$ cat src/rtl/inst_fetch_queue.sv
// inst_fetch_queue
//   Instruction prefetch queue between the PC/ROM fetch stage and ID.
//   Buffers up to DEPTH {pc, inst} pairs so fetch keeps running while
//   decode stalls, back-pressures fetch via fetch_ready, and flushes on a
//   taken branch while optionally retaining the delay-slot instruction.
// Ports:
//   clk, rst                 clock, synchronous active-high reset
//   fetch_valid/pc/inst      incoming fetch beat
//   fetch_ready              queue can accept a beat (not full)
//   id_ready                 ID consumes the head entry this cycle
//   id_valid/pc/inst         head entry (pc/inst forced to 0 when empty)
//   flush                    taken branch in ID
//   count                    occupancy
module inst_fetch_queue #(
  parameter int unsigned DEPTH      = 4,
  parameter bit          DELAY_SLOT = 1'b1
) (
  input  logic                     clk,
  input  logic                     rst,
  input  logic                     fetch_valid,
  input  logic [31:0]              fetch_pc,
  input  logic [31:0]              fetch_inst,
  output logic                     fetch_ready,
  input  logic                     id_ready,
  output logic                     id_valid,
  output logic [31:0]              id_pc,
  output logic [31:0]              id_inst,
  input  logic                     flush,
  output logic [$clog2(DEPTH):0]   count
);

  localparam int unsigned AW = $clog2(DEPTH);
  localparam int unsigned CW = AW + 1;

  logic [63:0]   mem [DEPTH];
  logic [AW-1:0] rd_ptr;
  logic [AW-1:0] wr_ptr;
  logic [CW-1:0] cnt_q;
  logic [63:0]   head;
  logic          push;
  logic          pop;
  logic          wr_en;

  assign count       = cnt_q;
  assign fetch_ready = (cnt_q < CW'(DEPTH));
  assign id_valid    = (cnt_q != '0);
  assign head        = mem[rd_ptr];
  assign id_pc       = id_valid ? head[63:32] : '0;
  assign id_inst     = id_valid ? head[31:0]  : '0;

  assign push = fetch_valid & fetch_ready;
  assign pop  = id_valid & id_ready & ~flush;

  // During a flush the incoming beat is only kept when the queue is empty
  // and it is itself the delay-slot instruction.
  assign wr_en = push & ~rst & (~flush | (DELAY_SLOT && (cnt_q == '0)));

  // Storage carries no reset; occupancy and pointers define validity.
  always_ff @(posedge clk) begin
    if (wr_en) begin
      mem[wr_ptr] <= {fetch_pc, fetch_inst};
    end
  end

  always_ff @(posedge clk) begin
    if (rst) begin
      rd_ptr <= '0;
      wr_ptr <= '0;
      cnt_q  <= '0;
    end else if (flush) begin
      if (DELAY_SLOT) begin
        if (id_valid) begin
          // Keep the head only: it is the delay slot.
          wr_ptr <= rd_ptr + AW'(1);
          cnt_q  <= CW'(1);
        end else if (push) begin
          wr_ptr <= wr_ptr + AW'(1);
          cnt_q  <= CW'(1);
        end
      end else begin
        wr_ptr <= rd_ptr;
        cnt_q  <= '0;
      end
    end else begin
      if (push) begin
        wr_ptr <= wr_ptr + AW'(1);
      end
      if (pop) begin
        rd_ptr <= rd_ptr + AW'(1);
      end
      case ({push, pop})
        2'b10:   cnt_q <= cnt_q + CW'(1);
        2'b01:   cnt_q <= cnt_q - CW'(1);
        default: cnt_q <= cnt_q;
      endcase
    end
  end

endmodule
$ cat config.mk
export PLATFORM = ihp-sg13g2
export DESIGN_NAME = inst_fetch_queue
export DESIGN_NICKNAME = d
export VERILOG_FILES = /design/src/rtl/inst_fetch_queue.sv
export SDC_FILE = /design/constraint.sdc
export NUM_CORES = 1
export LEC_CHECK = 0
export ABC_AREA = 1
export BUFFER_PORTS_ARGS = -buffer_cell sg13g2_buf_1
export CORE_MARGIN = 22
export CORE_UTILIZATION = 53
export CTS_CLUSTER_SIZE = 7
export DETAILED_ROUTE_END_ITERATION = 8
export PLACE_DENSITY = 0.8
export SETUP_SLACK_MARGIN = 0.4
export SYNTH_ARGS = -nofsm -noshare
export SYNTH_HDL_FRONTEND = slang
export SYNTH_SLANG_ARGS = --single-unit
$ cat constraint.sdc
create_clock -name clk -period 0.95 [get_ports clk]
set_input_delay 0.0475 -clock clk [delete_from_list [all_inputs] [get_ports clk]]
set_output_delay 0.0475 -clock clk [all_outputs]
set_load 0.02 [all_outputs]
# After elaboration in Yosys (flattened, before gate mapping)
# Memory sizes are Yosys's and may differ from the RTL's. A register that Yosys moved wholly into a read port is not among the register bits.
# Cells that the tools add are included.
# op_classes
magnitude_cmp	1
n_bitwise	8
eq_ne	3
n_reduce_logical	5
mux	13
addsub	4
# ops
cell	n
32-bit two-way mux	2
2-bit two-way mux	5
3-bit two-way mux	3
3-bit case mux with 2 select lines	1
3-bit nonzero test	2
1-bit AND	5
2-bit by 1-bit adder with 2-bit output, second input constant	2
2-bit AND reduction	2
3-bit by 1-bit adder with 3-bit output, second input constant	1
3-bit zero test	1
3-bit < comparator, second input constant	1
3-bit by 2-bit inequality test with 1-bit output, second input constant	1
3-bit by 1-bit subtractor with 3-bit output, second input constant	1
2-bit by 1-bit == test with 1-bit output, second input constant	1
2-bit == test, second input constant	1
1-bit two-way mux	2
1-bit NOT	2
1-bit bitwise OR	1
# totals
regBits	7
ramBits	256
memories	1
# mem_list
name	words	width	read_ports	rd_ports_with_merged_regs	wr	line	text
mem	4	64	1	1	1	35	logic [63:0] mem [DEPTH];

# Depth between registers and ports, before layout
# Gate-level depths: netlist of run 1.
# depth
word_depth	6
depth_mapped	11
ltp_nobuf	9

# Least setup slack after synthesis of run 1
# No wires, ideal clock.
# synth_path
path_kind	flip-flop to flip-flop
from	reg cnt_q[2] (netlist: count[2])
to	mem mem[0][0]
required_time_ns	0.824
stages_incl_launch_ff	11
setup_time_ns	0.126
t_arrival_ns	1.038
setup_slack_ns	-0.214
path_cell_list	dfrbpq_1 > nor2_2 > nand2_2 > inv_2 > nor2_2 > nor3_2 > nand3_1 > buf_4 > buf_16 > buf_8 > o21ai_1
# synth_between
elab_chain_cells	6
# synth_rtl
element	line	text
start: declaration	38	logic [CW-1:0] cnt_q;
start signal: assignment	92	2'b10: cnt_q <= cnt_q + CW'(1);
start signal: assignment	93	2'b01: cnt_q <= cnt_q - CW'(1);
start signal: assignment	94	default: cnt_q <= cnt_q;
3-bit < comparator	45	assign fetch_ready = (cnt_q < CW'(DEPTH));
1-bit AND	51	assign push = fetch_valid & fetch_ready;
1-bit AND	56	assign wr_en = push & ~rst & (~flush | (DELAY_SLOT && (cnt_q == '0)));
1-bit AND (*)	56	
1-bit two-way mux (*)	60	if (wr_en) begin
1-bit two-way mux (implied by the code) (*)	61	mem[wr_ptr] <= {fetch_pc, fetch_inst};
end: declaration	35	
# Mark *: on every way between the ends. The rest lies on a longest branch, timed or not.

# Final worst setup path of run 1
# layout_path
from	reg cnt_q[2] (netlist: count[2])
to	mem mem[0][29]
# Same word-level chain as after synthesis.

==> metrics.txt, run 1 <==
total power=42.0 mW; clk root buf=buf_8; Netlist cell types=24; Placement Setup Slack=-0.273 ns; Period minus WS final=1.46 ns; CP startpoint kind=flip-flop; total number of vias=13,900; Die Wd=255 µm; Synth warnings=1; WL/cell=33.7 µm; core area=0.0439 mm²; Cell Area, Synth=0.0237 mm²; Total GRT Usage=12.2%; Inst Count DP=1,982; leading cell types in the layout, fill and taps excluded=326 x o21ai_1, 265 x tiehi, 260 x dfrbpq_1; grt ovf=0; max-cap viol count=0; die area=0.0653 mm²; failing checks=negative setup slack; share of cells above drive strength 1=26.5%; fmax=687 MHz; total negative setup slack=-130.41 ns; Layout area overhead=60.2%; drt first pass iters=5; worst-skew pair later-pin latency=0.31 ns; Iter 0 DRT Violations=1,355; Mapped Cells=1,460; GPL Wtd Cong=0.511; largest net degree at the start of global routing=9; initial antenna violation count=0; max-slew violations=0; htree depth=3; CTS buffer count=47; placed wire-length estimate=35.0 mm; RSZ-0062 raised after global routing=true; Num Clock Sinks=265; Worst Skew=0.00472 ns; Site Rows=55; status=finished, violations left; number of global-route vias before repair=12,600; WL final=72.3 mm; Die H=255 µm; syn avg cell area=16.2 µm²; Tap Count=0; max-fanout violation count=0; IO Port Bufs=137; most common cell after layout, fill and taps aside=o21ai_1; Seq cells post-synth=265; nets=2,207; critical path type=flip-flop to flip-flop; Post-DRT Antenna Nets=0; final worst-path setup slack=-0.506 ns; Remaining DRCs=0; HP Class=input pin to flip-flop; global-route wire length before repair=92.9 mm; Least-Margin Pin Slew=0.199 ns; Final Cycle Share=153%; sequential area share after synthesis=54.8%; CP Capture Type=flip-flop; max_slew headroom=92.1%; Non-Filler Cell Area, Final=0.0380 mm²; VDD IR max=0.0685 V; Layout Cells excl Fill=2,143; Setup-failing EPs final=330; antenna diode count=0; Top Ports=138; worst path required time=1.11 ns; Initial Utilization=54.0%; Cell Pwr Density=1110 mW/mm²; CTS tree=done; leakage dissipation=883 nW; final hold violations=0; Max clock buf depth=3; CP max FO=7; crit path DAT=1.61 ns; DR vias/cell=6.49; placed cell area=0.0279 mm²; Reg clk slew, reported paths=0.03 ns
## sequential cells by signal (all words and copies together), names as in the netlist, named ones only
signal,count
mem,256
count,3
rd_ptr,2
wr_ptr,2
## through the flow
stage | hold WS, ns | utilization [%]
after floorplan | 0.100 | -
after global placement | 0.274 | 63.5
after detailed placement | 0.277 | 63.6
after CTS | 0.000632 | 81.9
after global routing | 0.0107 | 86.5
final | 0.0321 | 86.5
## power breakdown
group / internal [mW] / switching [mW]
Clock: 6.84 / 3.68
Combinational: 4.61 / 4.52
Sequential: 20.6 / 1.84
## synth_stat cells
| cell | number | area share [%] |
|---|---|---|
| a21oi_1 | 138 | 5.3 |
| buf_1 | 49 | 1.5 |
| buf_16 | 4 | 0.77 |
| buf_4 | 4 | 0.25 |
| buf_8 | 52 | 5.2 |
| dfrbpq_1 | 265 | 55 |
| inv_1 | 138 | 3.2 |
| inv_2 | 3 | 0.092 |
| nand2_1 | 265 | 8.1 |
| nand2_2 | 3 | 0.14 |
| nand2b_1 | 129 | 4.9 |
| nand3_1 | 69 | 2.6 |
| nand3b_1 | 2 | 0.11 |
| nand4_1 | 1 | 0.046 |
| nor2_1 | 3 | 0.092 |
| nor2_2 | 2 | 0.092 |
| nor2b_1 | 1 | 0.038 |
| nor3_1 | 1 | 0.038 |
| nor3_2 | 1 | 0.069 |
| o21ai_1 | 326 | 12 |
| or2_1 | 1 | 0.038 |
| tiehi | 1 | 0.031 |
| xnor2_1 | 1 | 0.061 |
| xor2_1 | 1 | 0.061 |
## worst max-delay path, cell delays in order, from the launching register on
cell      delay, ns
dfrbpq_2       0.18
buf_1          0.09
buf_8          0.08
inv_4          0.03
nand2_2        0.06
nor3_2         0.16
buf_1          0.11
nand3_1        0.10
buf_8          0.15
buf_16         0.11
buf_16         0.08
o21ai_1        0.14
## layout make-up
class	instances	area [µm²]
Timing Repair Buffer	474	11200
Fill cell	1094	5950
Tie cell	265	1920
Sequential cell	265	13000
Inverter	141	795
Clock inverter	1	5.44
Multi-Input combinational cell	944	9000
Clock buffer	53	2060
## path summary, 6_finish.rpt
| kind | end | cells after the start | from | slack, ns |
|---|---|---|---|---|
| worst max-delay path | mem[0][29] | 11 | count[2] | -0.51 |
| worst min-delay path | mem[2][63] | 3 | fetch_pc[31] | 0.03 |
| worst max register to register | mem[0][29] | 11 | count[2] | -0.51 |
| worst min register to register | mem[0][39] | 2 | mem[0][39] | 0.28 |
## kinds of logic (layout without fill, tap and decap cells)
logic type                Yosys count  in the layout  share of synthesized area [%]
AOI/OAI and AO/OA                 464            464                           17.8
buffers and inverters             250            669                           10.9
DFF                               265            265                           54.8
xor gates and xnor gates            2              2                          0.123
other                               1            265                         0.0306
and+or+nand+nor                   478            478                           16.4
## per-layer routing
| metal | part of all wire (%) | track usage (%) | routed length, µm | up-vias |
|---|---|---|---|---|
| Metal2 | 54 | 34.3 | 39000 | 6678 |
| Metal1 | - | - | - | 6110 |
| Metal3 | 34 | 15.7 | 24900 | 1112 |
| Metal5 | 0.087 | 0 | 63 | - |
| Metal4 | 12 | 0.896 | 8320 | 12 |
## timing repair
item,in CTS,in global routing
gates resized for setup,489,209
pin swaps,53,49
endpoints found under the setup margin,334,334
setup buffers,22,24
endpoints found under the hold margin,220,0
hold buffers,61,0
No activity file was read; power rests on OpenSTA's default activity.
==> run 2: changes to the inputs <==
==> constraint.sdc (replaced) <==
create_clock -name clk -period 1.2 [get_ports clk]
set_input_delay 0.06 -clock clk [delete_from_list [all_inputs] [get_ports clk]]
set_output_delay 0.06 -clock clk [all_outputs]
set_load 0.02 [all_outputs]
==> run 2 against run 1 <==
Effect of this change: the flow still finishes with violations (negative setup slack); clock power fell by 22%; power fell by 23%; global-route usage is 2.2 points lower; critical endpoint is now mem[0][46].
==> metrics.txt, run 2 (synthesis gave the netlist of run 1 again) <==
antenna diode count=0; clock network fraction of total power=25.5%; critical path type=flip-flop to flip-flop; max_slew headroom=92.2%; Biggest register=mem; final hold violations=0; max-slew violations=0; CP startpoint kind=flip-flop; register area=0.0130 mm²; Final Cycle Share=114%; max-fanout violation count=0; DR vias/cell=6.17; most common cell after layout, fill and taps aside=o21ai_1; initial antenna violation count=0; global-route wire length before repair=78.2 mm; total number of vias=13,100; IO Port Bufs=137; Total GRT Usage=10.0%; fmax=733 MHz; sw power=7.39 mW; fillcell total=1,265; share of cells above drive strength 1=23.8%; Iter 0 DRT Violations=1,129; Initial Utilization=54.0%; placed cell area=0.0270 mm²; leakage dissipation=920 nW; leading cell types in the layout, fill and taps excluded=326 x o21ai_1, 265 x tiehi, 260 x dfrbpq_1; Die H=255 µm; Switching Fraction=22.9%; Period minus WS final=1.36 ns; Least-Margin Pin Slew=0.196 ns; Site Rows=55; final worst-path setup slack=-0.165 ns; Layout area overhead=54.1%; htree depth=3; Non-Filler Cell Area, Final=0.0365 mm²; total negative setup slack=-23.69 ns; status=finished, violations left; Metal2 wire length=36.1 mm; Tap Count=0; Max clock buf depth=3; CP Capture Type=flip-flop; number of global-route vias before repair=11,500; Metal4 wire len=5.21 mm; Layout Cells excl Fill=2,116; Post-DRT Antenna Nets=0; worst path required time=1.35 ns; drt first pass iters=5; Num Clock Sinks=265; Top Ports=138; CTS buffer count=47; Remaining DRCs=0; crit path DAT=1.52 ns; GPL Wtd Cong=0.513; Worst Skew=0.00835 ns; grt ovf=0; placed wire-length estimate=34.9 mm; core area=0.0439 mm²; Metal3 routed WL=22.8 mm; highest metal used=Metal5; Inst Count DP=1,957; Setup-failing EPs final=316; Reg clk slew, reported paths=0.03 ns; failing checks=negative setup slack; nets=2,180; VDD IR max=0.0146 V; worst hold slack=0.0246 ns; CTS tree=done; HP Class=input pin to flip-flop; WL/cell=30.3 µm; largest net degree at the start of global routing=9; WL final=64.2 mm; Cell Pwr Density=884 mW/mm²; max FFs per register=256; clk root buf=buf_8; Logic pwr share=20.0%; max-cap viol count=0; CP max FO=5; worst-skew pair later-pin latency=0.31 ns; RSZ-0062 raised after global routing=true; Seq pwr share=54.5%; die area=0.0653 mm²; Die Wd=255 µm; internal power=24.9 mW; footprint of the multi-input gates=0.00880 mm²
[run 2: cell count changes in the layout (fill, tap and decap cells not counted), moves of 12 or more]
| cell | before | now |
|---|---|---|
| buf_2 | 31 | 58 |
| buf_8 | 142 | 106 |
| nand2_1 | 161 | 197 |
| buf_16 | 168 | 156 |
| nand2_2 | 107 | 71 |
[run 2: metal layers]
layer / vias to the layer above / track usage, %
Metal1: 6058 / -
Metal2: 6213 / 27.5
Metal3: 773 / 13.9
Metal4: 11 / 0.207
Metal5: - / 0
[run 2: area by class of cell]
class | count | share of cell area [%]
clock buffer | 53 | 5.63
clock inverter | 1 | 0.0149
inverter | 141 | 2.17
multi-input combinational | 944 | 24.1
sequential | 265 | 35.6
tie | 265 | 5.27
timing repair buffer | 447 | 27.2
[run 2: worst paths after layout]
kind	start	to	cells past startpoint	slack, ns
setup / recovery	count[2]	mem[0][46]	11	-0.16
hold / removal	fetch_inst[1]	mem[0][1]	3	0.02
setup reg to reg	count[2]	mem[0][46]	11	-0.16
hold reg to reg	mem[1][47]	mem[1][47]	2	0.29
[run 2: through the flow]
| step | util, % | total power [mW] | setup WS, ns |
|---|---|---|---|
| after detailed placement | 61.5 | 21.6 | -0.0492 |
| after CTS | 73.6 | 30.4 | -0.0834 |
| after global placement | 61.5 | 21.3 | 0.0119 |
| after global routing | 83.2 | 33.2 | -0.278 |
| final | 83.2 | 32.3 | -0.165 |
| after floorplan | - | 20.3 | 0.0731 |
[run 2: what timing repair did]
| action | in CTS | in global routing |
|---|---|---|
| hold endpoints to repair | 153 | 1 |
| hold buffers | 50 | 1 |
| endpoints found under the setup margin | 332 | 332 |
| pin swaps | 38 | 95 |
| resized for setup | 336 | 369 |
| setup buffers | 19 | 35 |
[run 2: power by group through the flow]
stage          Sequential (mW)  Clock (mW)  Combinational (mW)
2_1_floorplan             17.0           0                3.27
3_3_place_gp              17.3           0                3.98
3_5_place_dp              17.4           0                4.19
4_1_cts                   17.3        8.14                4.91
5_1_grt                   17.8        8.51                6.94
6_report                  17.6        8.22                6.45
[run 2: critical path, cell delays in order, from the launching register on]
cell and delay [ns]:
dfrbpq_2 0.20, nor2_2 0.06, nand2_2 0.08, inv_4 0.04
nor2_2 0.04, nor3_2 0.16, nand3_1 0.13, buf_4 0.13
buf_16 0.09, buf_16 0.08, buf_8 0.08, o21ai_1 0.13
==> run 3: changes to the inputs <==
--- a/config.mk
+++ b/config.mk
@@ -5,7 +5,6 @@
 export SDC_FILE = /design/constraint.sdc
 export NUM_CORES = 1
 export LEC_CHECK = 0
-export ABC_AREA = 1
 export BUFFER_PORTS_ARGS = -buffer_cell sg13g2_buf_1
 export CORE_MARGIN = 22
 export CORE_UTILIZATION = 53
==> run 3 against run 2 <==
Effect of this change: the flow still finishes with violations (negative setup slack); largest cell class unchanged; flip-flop and latch count did not move; fmax rose by 2.8%; via count fell by 40%.
==> metrics.txt, run 3 <==
status=finished, violations left; failing checks=negative setup slack; worst hold slack=0.0446 ns; hold depth=3; WL final=46.5 mm; Biggest register=mem; Worst Skew=0.0191 ns; syn avg cell area=29.9 µm²; Seq cells post-synth=265; WL/cell=33.6 µm; final worst-path setup slack=-0.128 ns; Post-DRT Antenna Nets=0; crit path DAT=1.50 ns; critical path's slowest cell=nand4_1; largest cells by area after synthesis=dfrbpq_1 57%, mux2_1 20%, mux4_1 11%; Max clock buf depth=3; fillcell total=1,250; CTS buffer count=47; Num Clock Sinks=265; Least-Margin Pin Slew=0.236 ns; max-cap viol count=0; worst path required time=1.37 ns; leading cell types in the layout, fill and taps excluded=265 x tiehi, 261 x dfrbpq_1, 251 x mux2_1; Mapped Cells=757; sequential area share after synthesis=57.4%; Netlist cell types=29; largest net degree at the start of global routing=9; total number of vias=7,889; DR vias/cell=5.70; number of global-route vias before repair=8,527; top-area cell type share of the netlist area=57.4%; GPL Wtd Cong=0.522; most frequent cell after synthesis=dfrbpq_1; clk root buf=buf_8; Most Frequent Cell on Critical Path=buf_16; final hold violations=0; Layout area overhead=47.7%; Initial Utilization=53.7%; placed wire-length estimate=28.2 mm; VDD IR max=0.00984 V; r2r worst-path depth=7; Top Ports=138; number of cells on the critical path=7; CP max FO=5; max-fanout violation count=0; CP Capture Type=flip-flop; CP Buf/Inv Count=4; CP startpoint kind=flip-flop; Die Wd=251 µm; critical path type=flip-flop to flip-flop; Die H=251 µm; leakage dissipation=977 nW; most common cell after layout, fill and taps aside=tiehi; HP Class=input pin to flip-flop; Synth warnings=1; Remaining DRCs=0; nets=1,448; footprint of the multi-input gates=0.00826 mm²; Final Cycle Share=111%; drt first pass iters=4; Crit path max-delay family=buffers and inverters; share of cells above drive strength 1=23.6%; antenna diode count=0; Post-synth top cells=265 x dfrbpq_1, 251 x mux2_1, 65 x and2_1; htree depth=3; IO Port Bufs=137; register area=0.0130 mm²; Inst Count DP=1,198; CTS tree=done; CP cell instances=buf_1, o21ai_1, nand4_1, buf_2, buf_16, buf_16, mux2_1; core area=0.0421 mm²; worst-skew pair later-pin latency=0.31 ns; grt ovf=0; Top FF cell, synth=dfrbpq_1; CP peak stage delay=0.25 ns; initial antenna violation count=0; Cell Pwr Density=910 mW/mm²; fmax=753 MHz; RSZ-0062 raised after global routing=true; global-route wire length before repair=66.8 mm; Reg clk slew, reported paths=0.03 ns; die area=0.0628 mm²; Period minus WS final=1.33 ns; Setup-failing EPs final=296; max-slew violations=0; Layout Cells excl Fill=1,384; max_slew headroom=90.6%; Total GRT Usage=9.33%; Cell Area, Synth=0.0226 mm²; Site Rows=54; Iter 0 DRT Violations=322; Tap Count=0; max FFs per register=256; Yosys top cell by area=dfrbpq_1
[run 3: final cells by class]
type / count / area share [%]
Clock buffer: 53 / 6.15
Sequential cell: 265 / 38.9
Clock inverter: 1 / 0.0163
Inverter: 6 / 0.136
Multi-Input combinational cell: 430 / 24.7
Timing Repair Buffer: 364 / 24.4
Tie cell: 265 / 5.75
[run 3: path summary, 6_finish.rpt]
check / start / endpoint / slack [ns]
worst max-delay path: count[0] / mem[2][39] / -0.13
worst min-delay path: fetch_valid / count[0] / 0.04
worst max register to register: count[0] / mem[2][39] / -0.13
worst min register to register: mem[0][26] / mem[0][26] / 0.31
[run 3: per-layer routing]
metal	vias up	routed length, µm	share of wire (%)	GRT usage, %
Metal1	4065	-	-	-
Metal2	3689	27800	60	25.2
Metal3	133	17800	38	13.3
Metal4	2	1000	2.1	0.169
Metal5	-	7	0.015	0
[run 3: tightest hold or removal path: stages]
cell and delay (ns):
buf_1 0.10, o21ai_1 0.12, a21oi_1 0.03
[run 3: where the power goes]
group          switching [mW]  internal [mW]
combinational            1.55           3.43
clock                    2.73           5.41
sequential               1.17           16.1
[run 3: metrics by stage]
| step | power (mW) | setup slack (ns) | instance area [µm²] | TNS, ns | utilization [%] |
|---|---|---|---|---|---|
| floorplan | 19.9 | 0.0882 | 25000 | 0 | - |
| global placement | 20.7 | 0.0192 | 25200 | 0 | 59.7 |
| detailed placement | 20.9 | 0.00209 | 25200 | 0 | 59.7 |
| CTS | 30.0 | -0.0893 | 32100 | -3.61 | 76.2 |
| global route | 31.3 | -0.161 | 33400 | -31.12 | 79.3 |
| finish | 30.4 | -0.128 | 33400 | -15.70 | 79.3 |
[run 3: kinds of logic (layout without fill, tap and decap cells)]
group	count (synthesis)	after routing	share of synthesized area (%)
buf+inv	61	424	6.58
compound gates	13	13	0.585
xor+xnor	6	6	0.385
simple gates	90	90	3.64
flops	265	265	57.4
other cells	1	265	0.0321
mux	321	321	31.4
[run 3: timing repair]
| item | in CTS | in global routing |
|---|---|---|
| pin swaps | 32 | 27 |
| hold endpoints to repair | 241 | 2 |
| gates resized for setup | 357 | 95 |
| setup endpoints to repair | 333 | 333 |
| setup buffers | 48 | 18 |
| hold buffers | 65 | 1 |
| cloned | 0 | 0 |
